--- src/rtl/escalonador_processos.sv ---
// Round-robin process scheduler: keeps a small process table (state + saved PC per slot)
// and drives the PC register mux with the next READY process, or the OS idle loop.
module escalonador_processos #(
  parameter int                  NUM_PROC   = 4,
  parameter int                  PC_WIDTH   = 32,
  parameter int                  ID_WIDTH   = 2,
  parameter logic [PC_WIDTH-1:0] OS_IDLE_PC = '0
) (
  input  logic                clock,
  input  logic                reset,
  input  logic                troca_contexto,
  input  logic [PC_WIDTH-1:0] pc_salvo,
  input  logic                fim_processo,
  input  logic                bloqueio_io,
  input  logic                libera_io,
  input  logic [ID_WIDTH-1:0] libera_id,
  input  logic                cria_processo,
  input  logic [ID_WIDTH-1:0] cria_id,
  input  logic [PC_WIDTH-1:0] cria_pc,
  output logic [PC_WIDTH-1:0] pc_proximo,
  output logic                desvio,
  output logic [ID_WIDTH-1:0] processo_atual,
  output logic                ocioso,
  output logic                ocupado
);

  localparam logic [1:0] FREE    = 2'b00;
  localparam logic [1:0] READY   = 2'b01;
  localparam logic [1:0] RUNNING = 2'b10;
  localparam logic [1:0] BLOCKED = 2'b11;
  localparam logic [ID_WIDTH-1:0] LAST = ID_WIDTH'(NUM_PROC - 1);

  typedef enum logic {IDLE, SEARCH} fsm_t;

  fsm_t                               state, state_nx;
  logic [NUM_PROC-1:0][1:0]           slot_st;
  logic [NUM_PROC-1:0][PC_WIDTH-1:0]  slot_pc;
  logic [ID_WIDTH-1:0]                idx;
  logic [ID_WIDTH-1:0]                cnt;

  logic       any_ready, ev_take, ev_save, start, hit, give_up;
  logic [1:0] ev_st;

  assign ocupado = (state == SEARCH);

  always_ff @(posedge clock) begin
    if (reset) state <= IDLE;
    else       state <= state_nx;
  end

  always_comb begin
    state_nx  = state;
    any_ready = 1'b0;
    ev_take   = 1'b0;
    ev_save   = 1'b0;
    ev_st     = FREE;
    start     = 1'b0;
    hit       = 1'b0;
    give_up   = 1'b0;
    for (int i = 0; i < NUM_PROC; i++)
      if (slot_st[i] == READY) any_ready = 1'b1;
    case (state)
      IDLE: begin
        if (!ocioso) begin
          // fim > bloqueio > troca; lower-priority events in the same cycle are dropped
          if (fim_processo) begin
            ev_take = 1'b1;
            ev_st   = FREE;
          end else if (bloqueio_io) begin
            ev_take = 1'b1;
            ev_st   = BLOCKED;
            ev_save = 1'b1;
          end else if (troca_contexto) begin
            ev_take = 1'b1;
            ev_st   = READY;
            ev_save = 1'b1;
          end
          start = ev_take;
        end else begin
          start = any_ready;
        end
      end
      SEARCH: begin
        if (slot_st[idx] == READY) hit = 1'b1;
        else if (cnt == LAST)      give_up = 1'b1;
      end
      default: ;
    endcase
    if (start)           state_nx = SEARCH;
    if (hit || give_up)  state_nx = IDLE;
  end

  always_ff @(posedge clock) begin
    if (reset) begin
      slot_st        <= '0;
      slot_pc        <= '0;
      idx            <= '0;
      cnt            <= '0;
      pc_proximo     <= '0;
      desvio         <= 1'b0;
      processo_atual <= '0;
      ocioso         <= 1'b1;
    end else begin
      desvio <= 1'b0;
      // table updates from outside; the scheduler's own writes below take precedence
      if (libera_io && slot_st[libera_id] == BLOCKED)
        slot_st[libera_id] <= READY;
      if (cria_processo && slot_st[cria_id] == FREE) begin
        slot_st[cria_id] <= READY;
        slot_pc[cria_id] <= cria_pc;
      end
      if (ev_take) begin
        slot_st[processo_atual] <= ev_st;
        if (ev_save) slot_pc[processo_atual] <= pc_salvo;
      end
      if (start) begin
        idx <= processo_atual + ID_WIDTH'(1);
        cnt <= '0;
      end
      if (state == SEARCH) begin
        idx <= idx + ID_WIDTH'(1);
        cnt <= cnt + ID_WIDTH'(1);
      end
      if (hit) begin
        slot_st[idx]   <= RUNNING;
        processo_atual <= idx;
        pc_proximo     <= slot_pc[idx];
        desvio         <= 1'b1;
        ocioso         <= 1'b0;
      end
      if (give_up) begin
        pc_proximo <= OS_IDLE_PC;
        desvio     <= 1'b1;
        ocioso     <= 1'b1;
      end
    end
  end

endmodule

--- config.mk ---
export PLATFORM = asap7
export DESIGN_NAME = escalonador_processos
export DESIGN_NICKNAME = d
export VERILOG_FILES = /design/src/rtl/escalonador_processos.sv
export SDC_FILE = /design/constraint.sdc
export NUM_CORES = 1
export LEC_CHECK = 0
export BUFFER_PORTS_ARGS = -buffer_cell BUFx2_ASAP7_75t_R
export CAP_MARGIN = 20
export CORE_MARGIN = 3
export CORE_UTILIZATION = 42
export CORNER = TC
export CTS_CLUSTER_DIAMETER = 50
export CTS_CLUSTER_SIZE = 16
export DETAILED_ROUTE_END_ITERATION = 8
export GPL_TIMING_DRIVEN = 0
export HOLD_SLACK_MARGIN = 15.0
export PLACE_DENSITY = 0.6
export SYNTH_ARGS = -nofsm -noshare
export SYNTH_HDL_FRONTEND = slang
export SYNTH_SLANG_ARGS = --single-unit
--- constraint.sdc ---
# times in ps, capacitances in fF
create_clock -name clock -period 380 [get_ports clock]
set_input_delay 0 -clock clock [delete_from_list [all_inputs] [get_ports clock]]
set_output_delay 0 -clock clock [all_outputs]
set_load 1 [all_outputs]
==> reports/metrics.csv, run 1 <==
metric;value;unit
timing.critical_path.cells;INVx2, OR3x1, AO21x1, BUFx3, NAND2x2, BUFx6f, OA211x2;
detailed_place_hpwl;3.20;mm
detailedRoute.firstIterationViolations;265;
vertical_die_dimension;24.7;um
timing.max_cap.violations;0;
netlist_area;147;um^2
drt.antenna.violating_nets;0;
clockRootBuffer;BUFx4_ASAP7_75t_R;
total_number_of_yosys_warnings;1;
timing.critical_path.from_type;flip-flop;
grt_max_degree;17;
stdcell_count;1878;
synth-adder-area-share;0;
routed_wl;4.78;mm
final.setup.tns;0;ps
finalClockSkew;6.20;ps
synth_seq_area_share;0.350;
final.hold.worst_slack;16.7;ps
firstDrtPassIters;5;
avgViaCountPerCell;7.28;
place_inst;1428;
clock_sinks;177;
clock_tree_from_tritoncts;built;
io_buffers;111;
cts_repair_resize_count;0;
placement_rows;68;
cpLargestDelayFamily;buffers and inverters;
worstHoldPathType;primary input to flip-flop;
worstPathMaxFanout;10;
first_global_vias;11900;
worst_pin_slew;103;ps
gpl.final_weighted_congestion;0.562;
post-route-cell-area;197;um^2
post_drt_wl_per_cell;2.55;um
synth_area_per_cell;0.125;um^2
synthDominantAreaCellType;DFFHQNx1_ASAP7_75t_R;
synth.area.top_cells;DFFHQNx1_ASAP7_75t_R, OA211x2_ASAP7_75t_R, OR3x1_ASAP7_75t_R, OA21x2_ASAP7_75t_R, NAND2x1_ASAP7_75t_R;
max_freq;3.07;GHz
diodes;0;
drive_gt1_frac;0.550;
synth-simple-area-share;0.245;
synth_comb_area_leader;compound AO/OA/AOI/OAI gates;
area_delta_synth_final;33.3;%
max_stage_delay;70;ps
synth_cells;1181;
max-slew-margin-rel;0.678;
final-hold-violation-count;0;
pin_count;112;
p_leak;201;nW
core_area;343;um^2
period_share;0.858;
global_route.overflow_total;0;
critical_path_arrival;401;ps
cts_setup_buffers;0;
worstSetupEndpointType;flip-flop;
syn_nets;1256;
yosys.area_share.xor_xnor;0;
remaining_drc_errors;0;
grt_setup_unrepaired;false;
postSynth.asyncResetShare;0;
compound_gate_portion_of_the_synthesized_area;0.296;
numCtsBuffers;17;
netlist.area_leader.share;0.350;
clk_latency;89;ps
timing.critical_path.buf_inv;3;
total_power;0.00151;W
timing.final.max_slew_violations;0;
crit_type;flip-flop to flip-flop;
critPathSlowestCell;DFFHQNx1_ASAP7_75t_R;
power.density_cell_area;7660;nW/um^2
period_needed;326;ps
routed-via-count;13700;
cts_max_level;4;
grtUsageTotal;0.0888;
worst_ir_drop_vdd;3.50;mV
die_area;612;um^2
ys_seq_elements;177;
number_of_setup_violations_in_the_final_report;0;
grt_pass1_wl;6.80;mm
die_x;24.7;um
status;complete, no violations;
clk_transition_reported_paths;19;ps
synth_top_flop_cell;DFFHQNx1_ASAP7_75t_R;
yosys.cell_types.count;36;
top_cells_by_count_synth;DFFHQNx1_ASAP7_75t_R, INVx1_ASAP7_75t_R, OA211x2_ASAP7_75t_R;
maximum_root_to_sink_buffer_count;2;
timing.critical_path.required;455;ps
start_util;0.430;
finalNetCount;1805;
post-synth-top-count-cell;DFFHQNx1_ASAP7_75t_R;
dpl-instance-area;160;um^2
fillCellCount;1957;
[stage by stage]
| stage | worst slack (ps) | utilization |
|---|---|---|
| floorplan | 109 | - |
| global placement | 55.7 | 0.465 |
| detailed placement | 54.2 | 0.465 |
| CTS | 56.2 | 0.547 |
| global route | 43.2 | 0.573 |
| finish | 53.9 | 0.573 |
[layout by cell type, fill, tap and decap left out, drive strengths merged]
master,n
BUF,660
DFFHQN,177
INV,152
OA211,125
OR3,110
NOR2,81
NAND2,75
OA21,63
OR2,55
AO21,53
AND3,40
OAI21,35
AO221,33
AO22,32
AOI211,21
AND4,7
AOI21,6
AND2,5
AND5,5
OR4,2
OR5,1
OA222,1
OA31,1
NOR3,1
OA22,1
[state kept, by name (all words and copies together) (netlist names)]
register and cells:
slot_pc 128, pc_proximo 32, slot_st 8, cnt 2, idx 2, processo_atual 2, desvio 1, ocioso 1
ocupado 1
[timing repair]
| action | in CTS | in global routing |
|---|---|---|
| endpoints found under the hold margin | 144 | 108 |
| hold buffers | 295 | 124 |
| setup endpoints to repair | 0 | 0 |
[cell families after synthesis]
family,count (synthesis)
buffers and inverters,251
AO/OA/AOI/OAI,371
flip-flops,177
AND/OR/NAND/NOR,382
[cell type report]
type / count / area, um^2 / area share
multi-input combinational: 753 / 79.8 / 0.406
clock buffer: 25 / 5.95 / 0.0303
buffer: 105 / 9.59 / 0.0488
clock inverter: 6 / 0.554 / 0.00282
inverter: 146 / 6.50 / 0.0331
timing repair buffer: 530 / 38.6 / 0.197
tap: 136 / 3.97 / 0.0202
sequential: 177 / 51.6 / 0.263
[power by group]
group          switching, W  internal (W)
logic              0.000171      0.000165
registers         0.0000147      0.000588
clock network      0.000225      0.000341
total              0.000411       0.00109
[worst reg2reg max path, delay by kind of cell, from the launching register on]
kind,cells,stage delay [ps]
flops,1,70
simple gates,2,74
buf+inv,3,94
compound gates,2,76
[worst paths after layout]
kind,depth (start not counted),from,to,slack [ps]
max reg2reg,7,idx[0]$_SDFFE_PP0P_,pc_proximo[23]$_SDFFE_PP0P_,54
min reg2reg,2,pc_proximo[4]$_SDFFE_PP0P_,pc_proximo[4]$_SDFFE_PP0P_,75
min,6,bloqueio_io,slot_st[6]$_SDFF_PP0_,17
max,7,idx[0]$_SDFFE_PP0P_,pc_proximo[23]$_SDFFE_PP0P_,54
[per-layer routing]
layer / vias up / wire [um] / global-route usage
M4: 110 / 506 / 0.0316
M5: 0 / 149 / 0.0244
M3: 861 / 2270 / 0.174
M2: 7499 / 1850 / 0.200
M1: 5207 / - / -
M7: - / 0 / 0
M6: 0 / 0 / 0
Power figures use the tool's default switching activity.
==> inputs of run 2 (changes only) <==
--- a/config.mk
+++ b/config.mk
@@ -14,7 +14,8 @@
 export CTS_CLUSTER_SIZE = 16
 export DETAILED_ROUTE_END_ITERATION = 8
 export GPL_TIMING_DRIVEN = 0
-export HOLD_SLACK_MARGIN = 15.0
+export HOLD_SLACK_MARGIN = 2.0
+export MAX_ROUTING_LAYER = M5
 export PLACE_DENSITY = 0.6
 export SYNTH_ARGS = -nofsm -noshare
 export SYNTH_HDL_FRONTEND = slang
==> run 2 against run 1 <==
Against the previous run:
- routed wire length is 2.3% lower
- clock power about the same
- via count decreased by 3.8%
- critical path type unchanged
- largest power group unchanged
==> reports/metrics.csv, run 2 (synthesis gave the netlist of run 1 again) <==
metric;value;unit;change
final.hold.worst_slack;3.83;ps;-12.9 ps
timing.critical_path.cells;INVx2, OR3x1, AO21x1, BUFx3, NAND2x2, BUFx6f, OA211x2;;
max_freq;3.04;GHz;-0.89%
postCtsHoldBufs;294;;-0.34%
beginning_of_the_worst_register_to_register_path;idx[0]$_SDFFE_PP0P_;;
timing.max_cap.violations;0;;unchanged
final-hold-violation-count;0;;unchanged
dpl-instance-area;160;um^2;unchanged
finalClockSkew;6.25;ps;+0.0505 ps
final.setup.tns;0;ps;unchanged
min-delay-start;cria_pc[3];;
power.density_cell_area;7860;nW/um^2;+2.6%
start_util;0.430;;unchanged
timing.critical_path.required;455;ps;about the same
cts_max_level;4;;unchanged
clock_sinks;177;;unchanged
area_delta_synth_final;28.5;%;
post-route-cell-area;190;um^2;-3.6%
clk_transition_reported_paths;19;ps;about the same
first_global_vias;11800;;-0.57%
timing.final.max_slew_violations;0;;unchanged
drt.antenna.violating_nets;0;;unchanged
max_stage_delay;70;ps;about the same
detailedRoute.firstIterationViolations;266;;+0.38%
gpl.final_weighted_congestion;0.611;;+8.7%
place_inst;1428;;unchanged
status;complete, no violations;;
number_of_flip_flops_under_the_largest_register_name;128;;unchanged
worstHoldPathType;primary input to flip-flop;;
p_leak;193;nW;-4.1%
multi_input_comb_area;79.8;um^2;unchanged
worstSetupEndpointType;flip-flop;;
avgViaCountPerCell;7.39;;+1.4%
period_share;0.866;;+0.00771
grt_setup_unrepaired;false;;
critical_path_arrival;404;ps;+3 ps
worstPathMaxFanout;10;;unchanged
placement_rows;68;;unchanged
clock_tree_from_tritoncts;built;;
post_drt_wl_per_cell;2.62;um;+3.0%
max-slew-margin-rel;0.679;;+0.000853
detailed_place_hpwl;3.20;mm;unchanged
clk_latency;89;ps;about the same
grtUsageTotal;0.115;;+0.0267
vertical_die_dimension;24.7;um;unchanged
finalNetCount;1708;;-5.4%
die_x;24.7;um;unchanged
pin_count;112;;unchanged
reg.largest.list;slot_pc (128), pc_proximo (32), slot_st (8);;
grt_pass1_wl;6.81;mm;about the same
most_common_library_cell_in_the_layout_ignoring_fill_and_taps;BUFx2_ASAP7_75t_R;;
remaining_drc_errors;0;;unchanged
die_area;612;um^2;unchanged
fillCellCount;1953;;-0.20%
drive_gt1_frac;0.523;;-0.0265
total_power;0.00149;W;-1.1%
period_needed;329;ps;+2.93 ps
worst_ir_drop_vdd;3.34;mV;-4.6%
layout.cells.most_common_list;BUFx2_ASAP7_75t_R, DFFHQNx1_ASAP7_75t_R, INVx1_ASAP7_75t_R;;
area.sequential;51.6;um^2;unchanged
io_buffers;111;;unchanged
grt_max_degree;17;;unchanged
stdcell_count;1781;;-5.2%
largest_register;slot_pc;;
cts_repair_resize_count;0;;unchanged
critPathLaunch;idx[0]$_SDFFE_PP0P_;;
core_area;343;um^2;unchanged
number_of_setup_violations_in_the_final_report;0;;unchanged
timing.critical_path.from_type;flip-flop;;
clockRootBuffer;BUFx4_ASAP7_75t_R;;
crit_type;flip-flop to flip-flop;;
global_route.overflow_total;0;;unchanged
routed-via-count;13200;;-3.8%
numCtsBuffers;17;;unchanged
worst_pin_slew;103;ps;-0.273 ps
cts_setup_buffers;0;;unchanged
diodes;0;;unchanged
critPathSlowestCell;DFFHQNx1_ASAP7_75t_R;;
firstDrtPassIters;4;;-1
maximum_root_to_sink_buffer_count;2;;unchanged
routed_wl;4.67;mm;-2.3%
==> run 2: where the power goes <==
group,switching (W),internal (W)
registers,0.0000147,0.000588
clock network,0.000226,0.000341
logic,0.000166,0.000153
==> run 2: cell type report <==
class | count | area share
Multi-Input combinational cell | 753 | 0.421
Clock buffer | 25 | 0.0314
Tap cell | 136 | 0.0209
Sequential cell | 177 | 0.272
Inverter | 146 | 0.0343
Timing Repair Buffer | 433 | 0.167
Clock inverter | 6 | 0.00292
Buffer | 105 | 0.0506
==> run 2: worst max-delay path: cells and delay by family (launching register included) <==
kind                   cells  cell delay (ps)
DFF                        1               70
AOI/OAI and AO/OA          2               71
and+or+nand+nor            2               73
buffers and inverters      3               90
==> run 2: worst paths after layout <==
check             slack, ps                     endpoint  depth (start not counted)
hold / removal            4       slot_pc[67]$_SDFF_PP0_                          7
setup / recovery         51  pc_proximo[22]$_SDFFE_PP0P_                          7
hold reg to reg          75   pc_proximo[4]$_SDFFE_PP0P_                          2
setup reg to reg         51  pc_proximo[22]$_SDFFE_PP0P_                          7
==> run 2: metrics by stage <==
step                utilization  worst slack [ps]
finish                    0.552              51.0
global route              0.552              42.3
CTS                       0.547              56.1
detailed placement        0.465              54.1
global placement          0.465              55.6
floorplan                     -               109
==> run 2: layer usage <==
layer  global-route usage  wire, um  vias up
M1                      -         -     5013
M2                  0.203      1820     7249
M3                  0.178      2210      793
M4                 0.0283       492       99
M5                 0.0205       143        0
M6                      -         0        0
M7                      -         0        -
==> inputs of run 3 (changes only) <==
==> config.mk (replaced) <==
export PLATFORM = asap7
export DESIGN_NAME = escalonador_processos
export DESIGN_NICKNAME = d
export VERILOG_FILES = /design/src/rtl/escalonador_processos.sv
export SDC_FILE = /design/constraint.sdc
export NUM_CORES = 1
export LEC_CHECK = 0
export CAP_MARGIN = 20
export CORE_MARGIN = 3
export CORE_UTILIZATION = 42
export CORNER = TC
export CTS_CLUSTER_SIZE = 16
export DETAILED_ROUTE_END_ITERATION = 8
export DONT_BUFFER_PORTS = 1
export GPL_TIMING_DRIVEN = 0
export HOLD_SLACK_MARGIN = 2.0
export MAX_ROUTING_LAYER = M5
export PLACE_DENSITY_LB_ADDON = 0.25
export SYNTH_ARGS = -nofsm -noshare
export SYNTH_HDL_FRONTEND = slang
export SYNTH_SLANG_ARGS = --single-unit
==> run 3 against run 2 <==
Against the previous run:
- sequential power hardly changed
- first-iteration DRC count is 7.5% lower
- routed wire length rose by 1.1%
- highest routed layer unchanged
- final cell count grew 2.9%
- cell area up 1.5%
- hold slack improved by 0.40 ps
- utilization is 0.81 points higher
==> reports/metrics.csv, run 3 (synthesis gave the netlist of run 1 again) <==
metric;value;unit;change
status;complete, no violations;;
first_global_vias;11300;;-4.3%
routed-via-count;13500;;+2.6%
die_x;24.7;um;unchanged
reg2reg_setup_slack;41;ps;-10 ps
most_common_library_cell_in_the_layout_ignoring_fill_and_taps;BUFx2_ASAP7_75t_R;;
grtUsageTotal;0.110;;-0.00578
worst_pin_slew;108;ps;+5.37 ps
r2r_cells;8;;+1
numCtsBuffers;17;;unchanged
global_route.overflow_total;0;;unchanged
start_util;0.430;;unchanged
max-slew-margin-rel;0.662;;-0.0168
period_needed;339;ps;+9.82 ps
total_power;0.00143;W;-4.3%
stdcell_count;1833;;+2.9%
vertical_die_dimension;24.7;um;unchanged
number_of_flip_flops_under_the_largest_register_name;128;;unchanged
pin_count;112;;unchanged
period_share;0.892;;+0.0258
post-route-cell-area;192;um^2;+1.5%
timing.final.max_slew_violations;0;;unchanged
place_inst;1317;;-7.8%
critical_path_arrival;412;ps;+8 ps
core_area;343;um^2;unchanged
grt_max_degree;17;;unchanged
final.setup.tns;0;ps;unchanged
detailed_place_hpwl;3.14;mm;-2.0%
clockRootBuffer;BUFx4_ASAP7_75t_R;;
p_leak;197;nW;+1.7%
postCtsHoldBufs;271;;-7.8%
placement_rows;68;;unchanged
beginning_of_the_worst_register_to_register_path;ocioso$_SDFFE_PP1P_;;
r2r_end;slot_pc[3]$_SDFF_PP0_;;
final-hold-violation-count;0;;unchanged
final_core_util;0.561;;+0.00812
critPathLaunch;ocioso$_SDFFE_PP1P_;;
remaining_drc_errors;0;;unchanged
grt_setup_unrepaired;false;;
layout.cells.most_common_list;BUFx2_ASAP7_75t_R, DFFHQNx1_ASAP7_75t_R, INVx1_ASAP7_75t_R;;
max_freq;2.95;GHz;-2.9%
avgViaCountPerCell;7.36;;-0.30%
cts_max_level;4;;unchanged
worst_setup_path_endpoint;slot_pc[3]$_SDFF_PP0_;;
routed_wl;4.72;mm;+1.1%
largest_register;slot_pc;;
clock_tree_from_tritoncts;built;;
io_buffers;0;;-100%
grt_pass1_wl;6.47;mm;-4.9%
detailedRoute.firstIterationViolations;246;;-7.5%
cts_repair_resize_count;0;;unchanged
drt.antenna.violating_nets;0;;unchanged
worst_ir_drop_vdd;4.08;mV;+22%
clock_sinks;177;;unchanged
cts_setup_buffers;0;;unchanged
reg.largest.list;slot_pc (128), pc_proximo (32), slot_st (8);;
min-delay-start;pc_salvo[31];;
dpl-instance-area;151;um^2;-5.1%
worstSetupEndpointType;flip-flop;;
maximum_root_to_sink_buffer_count;2;;unchanged
finalNetCount;1760;;+3.0%
timing.max_cap.violations;0;;unchanged
power.density_cell_area;7410;nW/um^2;-5.7%
clk_transition_reported_paths;19;ps;about the same
worstPathMaxFanout;10;;unchanged
number_of_setup_violations_in_the_final_report;0;;unchanged
crit_type;flip-flop to flip-flop;;
post_drt_wl_per_cell;2.58;um;-1.8%
die_area;612;um^2;unchanged
gpl.final_weighted_congestion;0.615;;+0.65%
drive_gt1_frac;0.538;;+0.0146
area_delta_synth_final;30.4;%;
firstDrtPassIters;4;;unchanged
timing.critical_path.required;453;ps;-2 ps
diodes;0;;unchanged
timing.critical_path.from_type;flip-flop;;
clk_latency;88;ps;about the same
finalClockSkew;7.90;ps;+1.65 ps
worstHoldPathType;primary input to flip-flop;;
## run 3: cell count changes in the layout (fill, tap and decap cells not counted)
cell,change
BUFx2_ASAP7_75t_R,+51
BUFx24_ASAP7_75t_R,-4
BUFx10_ASAP7_75t_R,+3
INVx6_ASAP7_75t_R,+2
INVx3_ASAP7_75t_R,+1
INVx5_ASAP7_75t_R,-1
## run 3: area by class of cell
type | instances | area, um^2
Multi-Input combinational cell | 753 | 79.8
Fill cell | 1803 | 151
Sequential cell | 177 | 51.6
Inverter | 146 | 6.50
Timing Repair Buffer | 485 | 35.4
Tap cell | 136 | 3.97
Buffer | 105 | 9.59
Clock buffer | 23 | 4.74
Clock inverter | 8 | 0.758
## run 3: through the flow
stage	worst slack (ps)	hold WS (ps)
after floorplan	109	9.10
after global placement	63.6	9.82
after detailed placement	63.7	10.0
after CTS	63.8	-61.7
after global routing	39.4	2.06
final	41.2	4.23
## run 3: power by group
part | total (W) | switching (W) | internal [W]
combinational | 0.000327 | 0.000168 | 0.000159
sequential | 0.000603 | 0.0000148 | 0.000588
clock | 0.000496 | 0.000226 | 0.000270
## run 3: worst max-delay path, cell delays in order (launching register included)
cell and delay, ps:
DFFHQNx1_ASAP7_75t_R 73, AND2x4_ASAP7_75t_R 31, AND4x1_ASAP7_75t_R 48, AND3x1_ASAP7_75t_R 44, BUFx2_ASAP7_75t_R 42, AO22x1_ASAP7_75t_R 32, BUFx2_ASAP7_75t_R 18, BUFx2_ASAP7_75t_R 16
BUFx2_ASAP7_75t_R 16
## run 3: worst min path at each step
stage / end / slack (ps) / cells after the start
after floorplan: slot_pc[0]$_SDFF_PP0_ / 9 / 1
after global placement: slot_pc[6]$_SDFF_PP0_ / 10 / 1
after detailed placement: slot_pc[24]$_SDFF_PP0_ / 10 / 1
after CTS: slot_pc[34]$_SDFF_PP0_ / -62 / 2
after global routing: slot_pc[93]$_SDFF_PP0_ / 2 / 7
final: slot_pc[63]$_SDFF_PP0_ / 4 / 6
## run 3: layer usage
layer | wire length [um] | vias up | part of all wire | global-route usage
M7 | 0 | - | 0 | -
M6 | 0 | 0 | 0 | -
M5 | 169 | 0 | 0.036 | 0.0192
M4 | 509 | 122 | 0.11 | 0.0252
M3 | 2290 | 967 | 0.49 | 0.173
M2 | 1750 | 7292 | 0.37 | 0.190
M1 | - | 5117 | - | -
